File: src/rtl/pingpong_pkg.sv
// Shared definitions for the N-bank ping-pong line buffer: bank life-cycle
// states, the maximum supported bank count and the ring-pointer increment.
package pingpong_pkg;

    // Life cycle of one bank: FREE -> FILLING -> READY -> DRAINING -> FREE
    typedef enum logic [1:0] {
        FREE     = 2'd0,
        FILLING  = 2'd1,
        READY    = 2'd2,
        DRAINING = 2'd3
    } bank_state_e;

    localparam int MAX_BANKS = 8;

    // Advance a bank pointer around a ring of num_banks entries
    function automatic logic [2:0] ptr_inc(input logic [2:0] ptr, input int unsigned num_banks);
        logic [2:0] last;
        last = 3'(num_banks - 1);
        return (ptr == last) ? 3'd0 : ptr + 3'd1;
    endfunction

endpackage

File: src/rtl/pp_bank_ram.sv
// One line bank: simple dual-port RAM, one write port and one read port with
// a single registered read stage so it maps onto block RAM.
module pp_bank_ram #(
    parameter int DATA_WIDTH = 8,
    parameter int ADDR_WIDTH = 4
) (
    input  logic                  clk,
    input  logic                  we,
    input  logic [ADDR_WIDTH-1:0] waddr,
    input  logic [DATA_WIDTH-1:0] wdata,
    input  logic                  re,
    input  logic [ADDR_WIDTH-1:0] raddr,
    output logic [DATA_WIDTH-1:0] rdata
);

    logic [DATA_WIDTH-1:0] mem_reg [2**ADDR_WIDTH];
    logic [DATA_WIDTH-1:0] rdata_reg;

    // Write port: contents survive reset, nothing here is cleared
    always_ff @(posedge clk) begin
        if (we) begin
            mem_reg[waddr] <= wdata;
        end
    end

    // Read port: data appears one cycle after the enabled read
    always_ff @(posedge clk) begin
        if (re) begin
            rdata_reg <= mem_reg[raddr];
        end
    end

    assign rdata = rdata_reg;

endmodule

File: src/rtl/pingpong_line_buffer.sv
// N-bank line buffer. The writer fills the bank at the write pointer and
// commits it on wlast or when the bank is full; committed lines are drained
// in order from the read pointer. Banks form a ring, so commit order equals
// read order.
// Optional build macro PP_LINE_REPLAY_EN adds a replay input that keeps the
// head line resident after its last word is read, so it is emitted again.
module pingpong_line_buffer
    import pingpong_pkg::*;
#(
    parameter int DATA_WIDTH = 8,
    parameter int ADDR_WIDTH = 4,
    parameter int NUM_BANKS  = 2
) (
    input  logic                           clk,
    input  logic                           reset,
    input  logic                           we,
    input  logic [DATA_WIDTH-1:0]          wdata,
    input  logic                           wlast,
    output logic                           wready,
    input  logic                           re,
    output logic [DATA_WIDTH-1:0]          rdata,
    output logic                           rvalid,
    output logic                           rlast,
    output logic                           line_avail,
    output logic [ADDR_WIDTH:0]            line_len,
    output logic [$clog2(NUM_BANKS+1)-1:0] lines_ready,
`ifdef PP_LINE_REPLAY_EN
    input  logic                           replay,
`endif
    output logic                           overflow
);

    localparam int PW = $clog2(NUM_BANKS);
    localparam int LW = ADDR_WIDTH + 1;
    localparam int CW = $clog2(NUM_BANKS + 1);
    localparam logic [ADDR_WIDTH-1:0] LAST_ADDR = '1;

    bank_state_e           bank_state_reg [NUM_BANKS];
    logic [LW-1:0]         bank_len_reg   [NUM_BANKS];
    logic [DATA_WIDTH-1:0] bank_q         [NUM_BANKS];

    logic [PW-1:0]         wptr_reg, rptr_reg, rd_bank_reg;
    logic [ADDR_WIDTH-1:0] waddr_reg, raddr_reg;
    logic [CW-1:0]         lines_ready_reg;
    logic                  overflow_reg, rvalid_reg, rlast_reg;

    logic          wr_acc, wr_commit, rd_acc, rd_last, rd_free;
    logic [LW-1:0] head_len;
    logic [PW-1:0] wptr_next, rptr_next;

    // Handshake and commit/free decode from the current bank states
    always_comb begin
        wready    = (bank_state_reg[wptr_reg] == FREE) || (bank_state_reg[wptr_reg] == FILLING);
        line_avail = (bank_state_reg[rptr_reg] == READY) || (bank_state_reg[rptr_reg] == DRAINING);
        head_len  = bank_len_reg[rptr_reg];
        wr_acc    = we && wready;
        wr_commit = wr_acc && (wlast || (waddr_reg == LAST_ADDR));
        rd_acc    = re && line_avail;
        rd_last   = ({1'b0, raddr_reg} == (head_len - LW'(1)));
`ifdef PP_LINE_REPLAY_EN
        rd_free   = rd_acc && rd_last && !replay;
`else
        rd_free   = rd_acc && rd_last;
`endif
        wptr_next = PW'(ptr_inc(3'(wptr_reg), NUM_BANKS));
        rptr_next = PW'(ptr_inc(3'(rptr_reg), NUM_BANKS));
    end

    // Bank storage: write and read bank are never the same bank
    generate
        for (genvar gi = 0; gi < NUM_BANKS; gi++) begin : g_bank
            pp_bank_ram #(
                .DATA_WIDTH(DATA_WIDTH),
                .ADDR_WIDTH(ADDR_WIDTH)
            ) u_ram (
                .clk  (clk),
                .we   (wr_acc && (wptr_reg == PW'(gi))),
                .waddr(waddr_reg),
                .wdata(wdata),
                .re   (rd_acc && (rptr_reg == PW'(gi))),
                .raddr(raddr_reg),
                .rdata(bank_q[gi])
            );
        end
    endgenerate

    // Bank state machine, lengths and the write/read pointers
    always_ff @(posedge clk or negedge reset) begin
        if (!reset) begin
            for (int i = 0; i < NUM_BANKS; i++) begin
                bank_state_reg[i] <= FREE;
                bank_len_reg[i]   <= '0;
            end
            wptr_reg  <= '0;
            rptr_reg  <= '0;
            waddr_reg <= '0;
            raddr_reg <= '0;
        end else begin
            if (wr_acc) begin
                if (wr_commit) begin
                    bank_state_reg[wptr_reg] <= READY;
                    bank_len_reg[wptr_reg]   <= {1'b0, waddr_reg} + LW'(1);
                    waddr_reg                <= '0;
                    wptr_reg                 <= wptr_next;
                end else begin
                    bank_state_reg[wptr_reg] <= FILLING;
                    waddr_reg                <= waddr_reg + 1'b1;
                end
            end
            if (rd_acc) begin
                if (rd_last) begin
                    bank_state_reg[rptr_reg] <= rd_free ? FREE : READY;
                    raddr_reg                <= '0;
                    if (rd_free) begin
                        rptr_reg <= rptr_next;
                    end
                end else begin
                    bank_state_reg[rptr_reg] <= DRAINING;
                    raddr_reg                <= raddr_reg + 1'b1;
                end
            end
        end
    end

    // Committed-line count and sticky overflow on a dropped write
    always_ff @(posedge clk or negedge reset) begin
        if (!reset) begin
            lines_ready_reg <= '0;
            overflow_reg    <= 1'b0;
        end else begin
            case ({wr_commit, rd_free})
                2'b10:   lines_ready_reg <= lines_ready_reg + CW'(1);
                2'b01:   lines_ready_reg <= lines_ready_reg - CW'(1);
                default: lines_ready_reg <= lines_ready_reg;
            endcase
            if (we && !wready) begin
                overflow_reg <= 1'b1;
            end
        end
    end

    // Read-side flags registered alongside the RAM read stage
    always_ff @(posedge clk or negedge reset) begin
        if (!reset) begin
            rvalid_reg  <= 1'b0;
            rlast_reg   <= 1'b0;
            rd_bank_reg <= '0;
        end else begin
            rvalid_reg  <= rd_acc;
            rlast_reg   <= rd_acc && rd_last;
            rd_bank_reg <= rptr_reg;
        end
    end

    // rdata is forced to zero when not valid so reset leaves it at 0
    assign rdata       = rvalid_reg ? bank_q[rd_bank_reg] : '0;
    assign rvalid      = rvalid_reg;
    assign rlast       = rlast_reg;
    assign line_len    = line_avail ? head_len : '0;
    assign lines_ready = lines_ready_reg;
    assign overflow    = overflow_reg;

endmodule

File: config.mk
export PLATFORM = asap7
export DESIGN_NAME = pingpong_line_buffer
export DESIGN_NICKNAME = d
export VERILOG_FILES = /design/src/rtl/pingpong_pkg.sv /design/src/rtl/pp_bank_ram.sv /design/src/rtl/pingpong_line_buffer.sv
export SDC_FILE = /design/constraint.sdc
export NUM_CORES = 1
export LEC_CHECK = 0
export BUFFER_PORTS_ARGS = -buffer_cell BUFx2_ASAP7_75t_R
export CAP_MARGIN = 0
export CORE_MARGIN = 1
export CORE_UTILIZATION = 47
export CORNER = TC
export DETAILED_ROUTE_END_ITERATION = 7
export PLACE_DENSITY = 0.65
export SYNTH_ARGS = -nofsm -noshare
export SYNTH_HDL_FRONTEND = slang
export SYNTH_HIERARCHICAL = 1
export SYNTH_MINIMUM_KEEP_SIZE = 0
export SYNTH_SLANG_ARGS = --single-unit
File: constraint.sdc
# times in ps, capacitances in fF
create_clock -name clk -period 318 [get_ports clk]
set_input_delay 63.6 -clock clk [delete_from_list [all_inputs] [get_ports clk]]
set_output_delay 63.6 -clock clk [all_outputs]
set_load 2 [all_outputs]
Yosys cells after proc, flatten, opt, wreduce, memory -nomap -nowiden

Memory sizes are Yosys's and may differ from the RTL's. A register that Yosys moved wholly into a read port is not among the register bits.
Index checks and enable logic that the tools add are counted.

Register bits after elaboration: 30
Output and inout port bits: 20
Word-level logic and storage cells: 102
Memories: 2
RAM bits: 256

Reduce and logical (&&, ||, !) cells: 19
Equal/unequal tests: 7
$add $sub $neg: 8
Bitwise gates (word level): 12
Order comparisons: 5
Mux-type cells: 36

Memory list:

| memory                  | words | width | rd ports | clocked after memory_dff | write ports | line              | RTL |
|---|---|---|---|---|---|---|---|
| g_bank[0].u_ram.mem_reg | 16    | 8     | 1        | 1                        | 1           | pp_bank_ram.sv:16 | `logic [DATA_WIDTH-1:0] mem_reg [2**ADDR_WIDTH];` |
| g_bank[1].u_ram.mem_reg | 16    | 8     | 1        | 1                        | 1           | pp_bank_ram.sv:16 |  |

Operators with widths:

| operator                                                             | number |
|---|---|
| 8-bit two-way mux                                                    | 4 |
| 5-bit two-way mux                                                    | 5 |
| 4-bit two-way mux                                                    | 6 |
| 2-bit two-way mux                                                    | 9 |
| 1-bit logical AND                                                    | 11 |
| 10-bit bitwise mux                                                   | 1 |
| 4-bit by 1-bit adder with 4-bit output, second input constant        | 2 |
| 2-bit == test, second input constant                                 | 3 |
| 2-bit greater-or-equal comparator, second input constant             | 3 |
| 1-bit two-way mux                                                    | 6 |
| 1-bit inverter with 2-bit output                                     | 3 |
| 4-bit by 1-bit adder with 5-bit output, second input constant        | 1 |
| 5-bit demux with 1-bit select                                        | 1 |
| 4-bit by 5-bit == test with 1-bit output                             | 1 |
| 5-bit by 1-bit subtractor with 5-bit output, second input constant   | 1 |
| 2-bit AND                                                            | 2 |
| 4-bit bitwise mux                                                    | 1 |
| 2-bit demux with 1-bit select                                        | 2 |
| 2-bit by 1-bit == test with 1-bit output, second input constant      | 2 |
| 4-bit == test, second input constant                                 | 1 |
| 2-bit by 1-bit < comparator with 1-bit output, second input constant | 2 |
| 2-bit inverter                                                       | 2 |
| 2-bit bitwise OR                                                     | 2 |
| 4-bit bitwise OR                                                     | 1 |
| other kinds (11)                                                     | 15 |

Logic depth before layout (Yosys ltp)

Gate-level depths: netlist (run 1).

Depth after elaboration: 13
Depth in mapped cells: 10
Gate-level depth less buffers: 8

Modules after synthesis

Netlist (run 1), hierarchy kept.

Modules (own cells, without submodules):

| module                        | times used | cells an instance | area an instance (µm²) |
|---|---|---|---|
| pp_bank_ram (g_bank[0].u_ram) | 1          | 702               | 90.527 |
| pp_bank_ram (g_bank[1].u_ram) | 1          | 700               | 90.148 |
| pingpong_line_buffer          | 1          | 186               | 25.398 |

Worst setup path after synthesis (run 1)

No wires, ideal clock.

Path kind: reg2reg
From: register raddr_reg[0]
To: register lines_ready_reg[1], in the netlist lines_ready[1]
Data required time: 290.2 ps
Stages on the path, launching flop included: 9
Path slack: -24.0 ps
Arrival time: 314.3 ps
Buffers on the path: 0
Period minus slack after synthesis: 342.0 ps
Path through: DFFASRHQNx1 -> INVx1 -> AND2x2 -> AND3x1 -> NOR2x1 -> AO22x2 -> OR5x1 -> OAI21x1 -> XNOR2x1

Cells in the longest elaborated chain, start to end: 4
Elaborated cells between the ends (all ways): 6
Those cells by class: eq/ne (3); mux (1); reduce/logical (2)

Ends and longest elaborated chain:

| what                                                                             | line                        | RTL |
|---|---|---|
| start: declaration                                                               | pingpong_line_buffer.sv:43  | `logic [ADDR_WIDTH-1:0] waddr_reg, raddr_reg;` |
| start signal: assignment                                                         | pingpong_line_buffer.sv:119 | `raddr_reg <= raddr_reg + 1'b1;` |
| 4-bit by 5-bit == test with 1-bit output *                                       | pingpong_line_buffer.sv:59  | `rd_last = ({1'b0, raddr_reg} == (head_len - LW'(1)));` |
| 1-bit logical AND *                                                              | pingpong_line_buffer.sv:63  | `rd_free = rd_acc && rd_last;` |
| 2-bit by 1-bit == test with 1-bit output / 2-bit == test (equally long branches) | pingpong_line_buffer.sv:131 | `case ({wr_commit, rd_free})` |
| 2-bit case mux with 2 select lines / 2-bit nonzero test (equally long branches)  | --                          |  |
| end signal: assignment                                                           | pingpong_line_buffer.sv:132 | `2'b10: lines_ready_reg <= lines_ready_reg + CW'(1);` |
| end signal: assignment                                                           | pingpong_line_buffer.sv:133 | `2'b01: lines_ready_reg <= lines_ready_reg - CW'(1);` |
| end signal: assignment                                                           | pingpong_line_buffer.sv:134 | `default: lines_ready_reg <= lines_ready_reg;` |
| end: declaration                                                                 | pingpong_line_buffer.sv:44  | `logic [CW-1:0] lines_ready_reg;` |

Mark *: on every way between the ends. The rest lies on a longest branch, timed or not.
A chain may end at the register's enable or synchronous reset.

Final worst setup path (run 1)

From: register rptr_reg
To: output line_len[3]

Cells in the longest elaborated chain, start to end: 7
Elaborated cells between the ends (all ways): 11
Those cells by class: eq/ne (2); mux (7); bitwise (1); reduce/logical (1)

Ends and longest elaborated chain:

| what                                                     | line                                                   | RTL |
|---|---|---|
| start: declaration                                       | pingpong_line_buffer.sv:42                             | `logic [PW-1:0] wptr_reg, rptr_reg, rd_bank_reg;` |
| start signal: assignment                                 | pingpong_line_buffer.sv:115                            | `rptr_reg <= rptr_next;` |
| 1-bit inverter with 2-bit output (implied by the code) * | pingpong_line_buffer.sv:54, pingpong_line_buffer.sv:55 |  |
| 2-bit two-way mux (implied by the code) (3 in series)    | pingpong_line_buffer.sv:54                             | `line_avail = (bank_state_reg[rptr_reg] == READY) \|\| (bank_state_reg[rptr_reg] == DRAINING);` |
| 2-bit == test                                            | pingpong_line_buffer.sv:54                             |  |
| 1-bit logical OR                                         | pingpong_line_buffer.sv:54                             |  |
| 5-bit two-way mux *                                      | pingpong_line_buffer.sv:159                            | `assign line_len = line_avail ? head_len : '0;` |
| end: declaration                                         | pingpong_line_buffer.sv:25                             | `output logic [ADDR_WIDTH:0] line_len,` |

Mark *: on every way between the ends. The rest lies on a longest branch, timed or not. The select of a mux whose other input is x is not followed.

==> out/qor.yml, run 1 <==
cp.arrival_ps: 304
min_path_type: "in -> reg"
die-area_um2: 526
grt_pass1_vias: 12300
fin_cells: 1853
relSlewSlack_pct: 49.8
power_density_mw_per_mm2: 11900
layout-drive-gt1-share_pct: 33.8
report.final.slew_viol_count: 0
critPathCaptureType: "output pin"
coreArea_um2: 434
ys_warn_count: 34
clk_latency_ps: 100
power.leakage_nw: 231
ir_drop_uv: 5120
synth-seq-cells: 300
dp_hpwl_um: 2830
clkSinkCount: 300
layout_common_cells: "NAND2x1, DFFHQNx1, AO21x1, OA21x2, INVx1"
cp_max_fo: 6
maxCapViolCount: 0
io_buffers: 32
critPathKind: "reg -> out"
cp.required_ps: 254
period_minus_slack_ps: 368
cts_buffers: 38
crit_chain: "BUFx6f -> INVx6 -> BUFx6f -> AO21x1 -> INVx2 -> BUFx6f -> AND2x4 -> BUFx6f"
drtPass1Iterations: 4
layout_commonest_cell: "NAND2x1"
fin_ws_ps: -49.5
failed_checks: "negative setup slack"
critPathMostFrequentCell: "BUFx6f"
fill_cells: 2219
grtUsageTotal_pct: 9.75
final.period_utilization_pct: 116
rsz0062_at_grt: "yes"
clockBufferDepth: 3
initial_core_util_pct: 47.4
vias: 14000
final_antenna_net_count: 0
worst_pin_slew_ps: 161
grt_max_degree: 57
finalHoldViolations: 0
clkTransAtPathRegs_ps: 16
largest_reg_flops: 256
gp_congestion: 0.587
yosysSeqAreaShare_pct: 43.6
place_inst: 1764
ctsRootBufferMaster: "BUFx4"
fin_worst_skew_ps: 6.33
dpl_worst_slack_ps: -9.07
wl_um: 4330
critPathSlowestCell: "DFFASRHQNx1"
die_w_um: 22.9
ys_types: 45
status: "finished with violations"
cts_max_level: 2
vias_per_cell: 7.57
gr-total-overflow: 0
fin_nets: 1688
setup_viol: 24
syn_area_um2: 206
start_kind: "flip-flop"
cts_tree: "built"
fp-row-count: 77
synth_ff_type: "DFFHQNx1"
avgRoutedWirePerCell_um: 2.34
insertedDiodeCount: 0
ys_async_sr_fraction_pct: 9.33
drc_errors: 0
synthCells: 1588
drt_iter0_drc: 345
fmax_ghz: 2.72
grt_pass1_wl_um: 6630
worstReg2RegStart: "rptr_reg"
startpoint: "rptr_reg"
die_height_um: 22.9
cp_slowest_stage_delay_ps: 60
avgSynthCellArea_um2: 0.130
min_from: "we"
ioPinCount: 33
syn2layout_area_growth_pct: 9.58
## kinds of logic after synthesis
family | count (synthesis) | synth area share (%)
simple gates | 556 | 24.3
compound gates | 461 | 23.1
flops | 300 | 43.6
buf+inv | 261 | 8.24
xor+xnor | 9 | 0.715
other cells | 1 | 0.0212
## final timing paths
| check | endpoint | slack, ps | depth (start not counted) |
|---|---|---|---|
| min in group asynchronous | rlast | 13 | 3 |
| max | line_len[3] | -50 | 8 |
| max in group asynchronous | waddr_reg[1] | 270 | 3 |
| min reg2reg | overflow | 56 | 1 |
| min | overflow | 8 | 4 |
| max reg2reg | lines_ready[1] | -35 | 11 |
## per-stage QoR
| stage | instance area [um^2] | setup TNS [ps] | utilization [%] | hold slack [ps] | total power [W] |
|---|---|---|---|---|---|
| floorplan | 208 | -4.43 | - | 42.4 | 0.00170 |
| global placement | 212 | -8.37 | 48.9 | 55.1 | 0.00178 |
| detailed placement | 212 | -9.50 | 48.9 | 56.3 | 0.00179 |
| CTS | 224 | -683 | 51.5 | 1.57 | 0.00267 |
| global route | 226 | -868 | 52.0 | 1.01 | 0.00275 |
| finish | 226 | -608 | 52.0 | 7.93 | 0.00268 |
## where the power goes
group / leakage, nW / internal, W / switching [W]
clock: 11.5 / 0.000507 / 0.000391
sequential: 63.4 / 0.00114 / 0.0000107
combinational: 156 / 0.000271 / 0.000363
total: 231 / 0.00191 / 0.000764
## critical path, delay by kind of cell (launching register included)
| kind | cells | cell delay (ps) |
|---|---|---|
| buffers and inverters | 6 | 98 |
| DFF | 1 | 60 |
| and+or+nand+nor | 1 | 21 |
| AOI/OAI and AO/OA | 1 | 22 |
## Yosys cell counts (13+ instances only)
cell type    instances  share of area (%)
BUFx2               52                1.8
INVx1              136                2.9
DFFASRHQNx1         28                5.2
AND2x2              51                2.2
OR3x1               20               0.85
DFFHQNx1           272                 38
OA21x2             157                7.8
OR4x1               16               0.79
AO33x2              13               0.92
AND3x1              29                1.2
NOR2x1             108                4.6
BUFx3               45                1.9
NAND2x1            298                 13
AO21x1             161                6.8
OA211x2            105                5.9
OR5x1               16               0.91
## final cells by class
| type | count | area, um^2 | area share [%] |
|---|---|---|---|
| Sequential cell | 300 | 89.9 | 39.8 |
| Tap cell | 154 | 4.49 | 1.99 |
| Clock buffer | 64 | 8.92 | 3.95 |
| Timing Repair inverter | 1 | 0.0437 | 0.0194 |
| Tie cell | 28 | 1.22 | 0.542 |
| Inverter | 147 | 6.90 | 3.05 |
| Multi-Input combinational cell | 1026 | 101 | 44.5 |
| Timing Repair Buffer | 133 | 13.8 | 6.11 |
## routing by layer
metal / global-route usage, % / share of wire (%) / up-vias / wire (um)
M7: 0 / 0 / - / 0
M2: 24.8 / 42 / 7814 / 1810
M4: 2.21 / 9.4 / 67 / 408
M1: - / - / 5438 / -
M5: 1.70 / 1.9 / 0 / 81
M3: 18.8 / 47 / 711 / 2030
M6: 0 / 0 / 0 / 0
## repair_timing
item                       4_1_cts  5_1_grt
gates cloned                     0        3
pin swaps                        4       16
setup endpoints to repair       27       90
setup buffers                   11        8
hold buffers                     4        0
resized for setup               29       35
hold endpoints to repair        33        0
(Power assumes the default switching activity.)
==> run 2, diff against run 1 <==
--- a/config.mk
+++ b/config.mk
@@ -11,6 +11,7 @@
 export CORE_UTILIZATION = 47
 export CORNER = TC
 export DETAILED_ROUTE_END_ITERATION = 7
+export HOLD_SLACK_MARGIN = 8.0
 export PLACE_DENSITY = 0.65
 export SYNTH_ARGS = -nofsm -noshare
 export SYNTH_HDL_FRONTEND = slang
==> constraint.sdc (replaced) <==
# times in ps, capacitances in fF
create_clock -name clk -period 318 [get_ports clk]
set_input_delay 15.9 -clock clk [delete_from_list [all_inputs] [get_ports clk]]
set_output_delay 15.9 -clock clk [all_outputs]
set_load 2 [all_outputs]
==> run 2 against run 1 <==
  * The run still ends with negative setup slack unresolved
  * Total power rose by 4.2%
  * Sequential power barely moved
  * Critical path type is now reg -> reg
  * Global-route usage rose by 0.12 points
  * Largest cell class unchanged
  * Register-to-register slack improved by 22 ps
  * Routed wire length rose by 0.69%
==> out/qor.yml, run 2 (synthesized netlist as in run 1, its figures left out) <==
status: "finished with violations"
failed_checks: "negative setup slack"
fmax_ghz: 3.03  # +11%
ctsRootBufferMaster: "BUFx4"
layout-drive-gt1-share_pct: 34.2  # +0.33 points
die_height_um: 22.9  # unchanged
clockBufferDepth: 3  # unchanged
critPathKind: "reg -> reg"
io_buffers: 32  # unchanged
power_density_mw_per_mm2: 12300  # +3.6%
fin_ws_ps: -12.4  # +37.1 ps
die-area_um2: 526  # unchanged
initial_core_util_pct: 47.4  # unchanged
avgRoutedWirePerCell_um: 2.33  # -0.17%
clkSinkCount: 300  # unchanged
fp-row-count: 77  # unchanged
cp.arrival_ps: 409  # +105 ps
m3_length_um: 2060  # +1.4%
ioPinCount: 33  # unchanged
insertedDiodeCount: 0  # unchanged
die_w_um: 22.9  # unchanged
critPathCaptureType: "flip-flop"
grtUsageTotal_pct: 9.87  # +0.12 points
drt_iter0_drc: 245  # -29%
wl_um: 4360  # +0.69%
final_antenna_net_count: 0  # unchanged
grt_pass1_wl_um: 6700  # +1.0%
drc_errors: 0  # unchanged
rsz0062_at_grt: "yes"
cp_max_fo: 7  # +1
period_minus_slack_ps: 330  # -37.1 ps
fin_worst_skew_ps: 7.51  # +1.18 ps
dp_hpwl_um: 2790  # -1.6%
m4_length_um: 347  # -15%
cp.required_ps: 397  # +142 ps
vias: 13800  # -1.7%
gp_congestion: 0.587  # -0.14%
largest_reg_flops: 256  # unchanged
start_kind: "flip-flop"
power.leakage_nw: 232  # +0.20%
coreArea_um2: 434  # unchanged
cts_buffers: 38  # unchanged
fill_cells: 2200  # -0.86%
setup_viol: 8  # -67%
tns_ps: -40.4  # +568 ps
drtPass1Iterations: 4  # unchanged
final.period_utilization_pct: 104  # -12 points
layout_commonest_cell: "NAND2x1"
layout_common_cells: "NAND2x1, DFFHQNx1, AO21x1, OA21x2, INVx1"
clk_latency_ps: 100  # about the same
maxCapViolCount: 0  # unchanged
vias_per_cell: 7.38  # -2.6%
ir_drop_uv: 6320  # +23%
fin_nets: 1700  # +0.71%
grt_pass1_vias: 12400  # +0.34%
finalHoldViolations: 0  # unchanged
syn2layout_area_growth_pct: 10.2
clkTransAtPathRegs_ps: 16  # about the same
cts_max_level: 2  # unchanged
wl_m2_um: 1880  # +3.9%
report.final.slew_viol_count: 0  # unchanged
min_path_type: "in -> reg"
placed_cell_area_um2: 212  # -0.18%
relSlewSlack_pct: 49.0  # -0.73 points
cts_tree: "built"
gr-total-overflow: 0  # unchanged
grt_max_degree: 69  # +21%
final_area_um2: 227  # +0.54%
worst_pin_slew_ps: 163  # +2.33 ps
[run 2: changes by cell type in the layout (fill, tap and decap cells not counted), sizes merged]
cell  previous run  this run
BUF            197       213
[run 2: worst max-delay path, stage by stage (launching register included)]
cell and delay, ps:
DFFASRHQNx1 61, BUFx6f 26, BUFx4f 22, AND2x2 23
AOI21x1 17, AO21x1 24, OA211x2 32, NOR2x2 16
OR5x1 49, OAI21x1 13, XNOR2x1 23
[run 2: final cells by class]
class | instances | area, um^2 | area share, %
inverters | 147 | 6.81 | 3.00
flip-flops and latches | 300 | 89.9 | 39.6
tie cells | 28 | 1.22 | 0.539
clock buffers | 67 | 10.3 | 4.53
multi-input cells | 1026 | 99.7 | 43.9
well taps | 154 | 4.49 | 1.98
repair buffers | 146 | 14.5 | 6.39
clock inverters | 1 | 0.0729 | 0.0321
[run 2: per-stage QoR]
step	cells	power, W	setup WS [ps]	hold WS, ps	util (%)
global route	1869	0.00286	-21.3	10.8	52.3
floorplan	1615	0.00170	-4.43	-5.26	-
finish	1869	0.00279	-12.4	14.6	52.3
detailed placement	1757	0.00179	-4.71	41.3	48.8
global placement	1757	0.00179	-2.48	40.7	48.8
CTS	1863	0.00279	-9.82	8.15	52.0
[run 2: final timing paths]
check	startpoint	end	slack, ps	cells after the start
worst max-delay path	rptr_reg	lines_ready[1]	-12	10
worst min-delay path	wdata[2]	g_bank[1].u_ram/mem_reg[10][2]	15	3
worst max register to register	rptr_reg	lines_ready[1]	-12	10
worst min register to register	waddr_reg[2]	waddr_reg[2]	61	1
max in group asynchronous	reset	rlast	220	8
min in group asynchronous	reset	bank_state_reg[1]	24	7
[run 2: routing by layer]
layer	share of wire (%)	GRT usage (%)
M3	47	19.1
M5	1.7	1.86
M4	8.0	1.85
M6	0	0
M7	0	0
M2	43	25.4
[run 2: timing repair]
action,4_1_cts,5_1_grt
hold endpoints to repair,303,4
pin swaps,8,6
cloned,0,0
setup endpoints to repair,24,32
setup buffers,7,5
hold buffers,31,2
gates resized for setup,20,12
[run 2: report_power, final]
part           leakage [nW]  switching, W  total, W  internal (W)
registers              63.4     0.0000104   0.00115       0.00114
logic                   154      0.000361  0.000632      0.000271
clock network          13.8      0.000411   0.00101      0.000602
total                   232      0.000782   0.00279       0.00201
==> run 3, diff against run 2 <==
--- a/config.mk
+++ b/config.mk
@@ -13,8 +13,7 @@
 export DETAILED_ROUTE_END_ITERATION = 7
 export HOLD_SLACK_MARGIN = 8.0
 export PLACE_DENSITY = 0.65
+export SKIP_CTS_REPAIR_TIMING = 1
 export SYNTH_ARGS = -nofsm -noshare
 export SYNTH_HDL_FRONTEND = slang
-export SYNTH_HIERARCHICAL = 1
-export SYNTH_MINIMUM_KEEP_SIZE = 0
 export SYNTH_SLANG_ARGS = --single-unit
==> run 3 against run 2 <==
  * The flow still finishes with violations (negative setup slack)
  * Sequential share of layout area decreased by 0.41 points
  * Core utilization up 0.14 points
  * First-iteration DRC count grew 58%
  * Via count increased by 5.4%
  * Routed wire length is 5.2% higher
  * Synthesized area is 1.6% higher
  * Hold slack lost 2.1 ps
==> out/qor.yml, run 3 <==
critPathCaptureType: "flip-flop"
ir_drop_uv: 8530  # +35%
synth_area_leader_cell: "DFFHQNx1"
critPathMostFrequentCell: "AO21x2"
final.period_utilization_pct: 103  # -0.43 points
worst_pin_slew_ps: 163  # +0.443 ps
seq_area_um2: 89.9  # unchanged
cts_max_level: 2  # unchanged
clk_latency_ps: 101  # +2 ps
clkTransAtPathRegs_ps: 15  # about the same
grt_pass1_wl_um: 6860  # +2.4%
layout_commonest_cell: "DFFHQNx1"
power.leakage_nw: 217  # -6.4%
maxCapViolCount: 0  # unchanged
wl_m2_um: 1950  # +3.6%
fin_ws_ps: -11.0  # +1.38 ps
largest_reg_flops: 256  # unchanged
vias_per_cell: 7.58  # +2.8%
endpoint: "rptr_reg"
cp.required_ps: 415  # +18 ps
m4_length_um: 431  # +24%
crit_chain: "BUFx3 -> AND2x4 -> AO21x2 -> XNOR2x1 -> OR3x1 -> AO21x2 -> OR3x2 -> BUFx6f -> NOR2x2 -> OAI22x1"
vias: 14500  # +5.4%
wl_um: 4590  # +5.2%
reg2reg_slack_ps: -11  # about the same
insertedDiodeCount: 0  # unchanged
ctsRootBufferMaster: "BUFx4"
report.final.slew_viol_count: 0  # unchanged
startpoint: "rptr_reg"
min_from: "wdata[5]"
cp.arrival_ps: 426  # +16 ps
cp_slowest_stage_delay_ps: 69  # +9 ps
final_antenna_net_count: 0  # unchanged
rsz0062_at_grt: "yes"
drtPass1Iterations: 4  # unchanged
worstReg2RegStart: "rptr_reg"
synth-seq-cells: 300  # unchanged
m3_length_um: 2130  # +3.4%
synth_ff_type: "DFFHQNx1"
syn_area_um2: 209  # +1.6%
syn2layout_area_growth_pct: 9.57
layout_common_cells: "DFFHQNx1, NAND2x1, AO21x1, OA21x2, INVx1"
ioPinCount: 33  # unchanged
tns_ps: -71.7  # -31.3 ps
clockBufferDepth: 3  # unchanged
avgRoutedWirePerCell_um: 2.40  # +2.6%
start_kind: "flip-flop"
grt_pass1_vias: 12500  # +1.4%
failed_checks: "negative setup slack"
fin_nets: 1753  # +3.1%
cts_tree: "built"
io_buffers: 32  # unchanged
fp-row-count: 77  # unchanged
power_density_mw_per_mm2: 20300  # +65%
critPathKind: "reg -> reg"
r2r-end: "rptr_reg"
ys_types: 33  # -27%
fill_cells: 2270  # +3.2%
status: "finished with violations"
period_minus_slack_ps: 329  # -1.38 ps
setup_viol: 13  # +5
grtUsageTotal_pct: 10.1  # +0.18 points
avgSynthCellArea_um2: 0.127  # -2.4%
cts_buffers: 38  # unchanged
gp_congestion: 0.574  # -2.2%
initial_core_util_pct: 47.8  # +0.39 points
yosysSeqAreaShare_pct: 43.0  # -0.69 points
fin_worst_skew_ps: 9.85  # +2.34 ps
synth_area_leaders: "DFFHQNx1, NAND2x1, OA21x2, AO21x1, OA211x2"
min_path_type: "in -> reg"
fmax_ghz: 3.04  # +0.42%
layout-drive-gt1-share_pct: 34.3  # +0.17 points
ys_warn_count: 1  # -97%
gr-total-overflow: 0  # unchanged
coreArea_um2: 438  # +0.78%
drc_errors: 0  # unchanged
grt_max_degree: 55  # -20%
ys_async_sr_fraction_pct: 9.33  # unchanged
r2r_cells: 10  # unchanged
critPathSlowestCell: "DFFASRHQNx1"
die-area_um2: 534  # +1.5%
finalHoldViolations: 0  # unchanged
multi_input_area_um2: 103  # +3.5%
synth_common_cells: "DFFHQNx1, NAND2x1, AO21x1"
dpl_worst_slack_ps: -2.21  # +2.50 ps
cp_max_fo: 6  # -1
dp_hpwl_um: 2920  # +4.8%
highest_layer: "M5"
drt_iter0_drc: 388  # +58%
netlist.area_leader.share_pct: 37.9  # -0.61 points
clkSinkCount: 300  # unchanged
die_w_um: 23.1  # +0.73%
relSlewSlack_pct: 48.9  # -0.14 points
yosysMostFrequentCell: "DFFHQNx1"
final_util_pct: 52.4  # +0.14 points
synthCells: 1653  # +4.1%
die_height_um: 23.1  # +0.73%
-- run 3: cell types whose count changed after synthesis, sizes merged, moves of 16 or more --
cell	delta
NOR2	-25
NAND2	-43
BUF	+31
INV	-17
AND3	+34
OR4	-16
OR3	+41
OA21	+25
AO21	+25
-- run 3: worst min-delay path by stage --
stage                                           endpoint  slack [ps]  cells after the start
after floorplan                          bank_len_reg[0]          -5                      0
after global placement                   bank_len_reg[7]          41                      1
after detailed placement                 bank_len_reg[7]          42                      1
after CTS                                bank_len_reg[7]         -69                      1
after global routing      g_bank[0].u_ram.mem_reg[15][5]           8                      3
final                     g_bank[0].u_ram.mem_reg[15][5]          13                      3
-- run 3: cell families after synthesis --
logic type      synth area share (%)
flops                           43.0
buf+inv                         7.86
other cells                   0.0209
xor+xnor                        1.04
simple gates                    23.4
compound gates                  24.7
-- run 3: power by group --
| part | total (W) | leakage (nW) | internal [W] | switching, W |
|---|---|---|---|---|
| registers | 0.00172 | 64.1 | 0.00153 | 0.000185 |
| clock network | 0.000880 | 11.0 | 0.000487 | 0.000393 |
| logic | 0.00206 | 142 | 0.00109 | 0.000972 |
-- run 3: cell type report --
| type | instances | share of cell area (%) |
|---|---|---|
| inverters | 130 | 2.51 |
| repair buffers | 165 | 7.08 |
| well taps | 154 | 1.96 |
| flip-flops and latches | 300 | 39.2 |
| multi-input cells | 1077 | 45.0 |
| tie cells | 28 | 0.534 |
| clock buffers | 61 | 3.71 |
| clock inverters | 1 | 0.0318 |
-- run 3: metrics by stage --
| stage | std cells | cell area, um^2 | power (W) | hold slack, ps |
|---|---|---|---|---|
| 2_1_floorplan | 1680 | 211 | 0.00338 | -5.26 |
| 4_1_cts | 1864 | 224 | 0.00457 | -68.9 |
| 3_5_place_dp | 1802 | 216 | 0.00370 | 41.5 |
| 6_report | 1916 | 229 | 0.00466 | 12.5 |
| 3_3_place_gp | 1802 | 216 | 0.00369 | 40.8 |
| 5_1_grt | 1916 | 229 | 0.00480 | 8.25 |
-- run 3: worst max-delay path, delay by kind of cell (launching register included) --
family | cells | cell delay (ps)
xor gates and xnor gates | 1 | 25
buffers and inverters | 2 | 52
AOI/OAI and AO/OA | 3 | 72
DFF | 1 | 69
and+or+nand+nor | 4 | 105
-- run 3: routing by layer --
metal	vias to the layer above	global-route usage [%]
M1	5636	-
M2	8034	25.5
M3	774	19.4
M4	85	2.48
M5	0	1.71
M6	0	0
M7	-	0
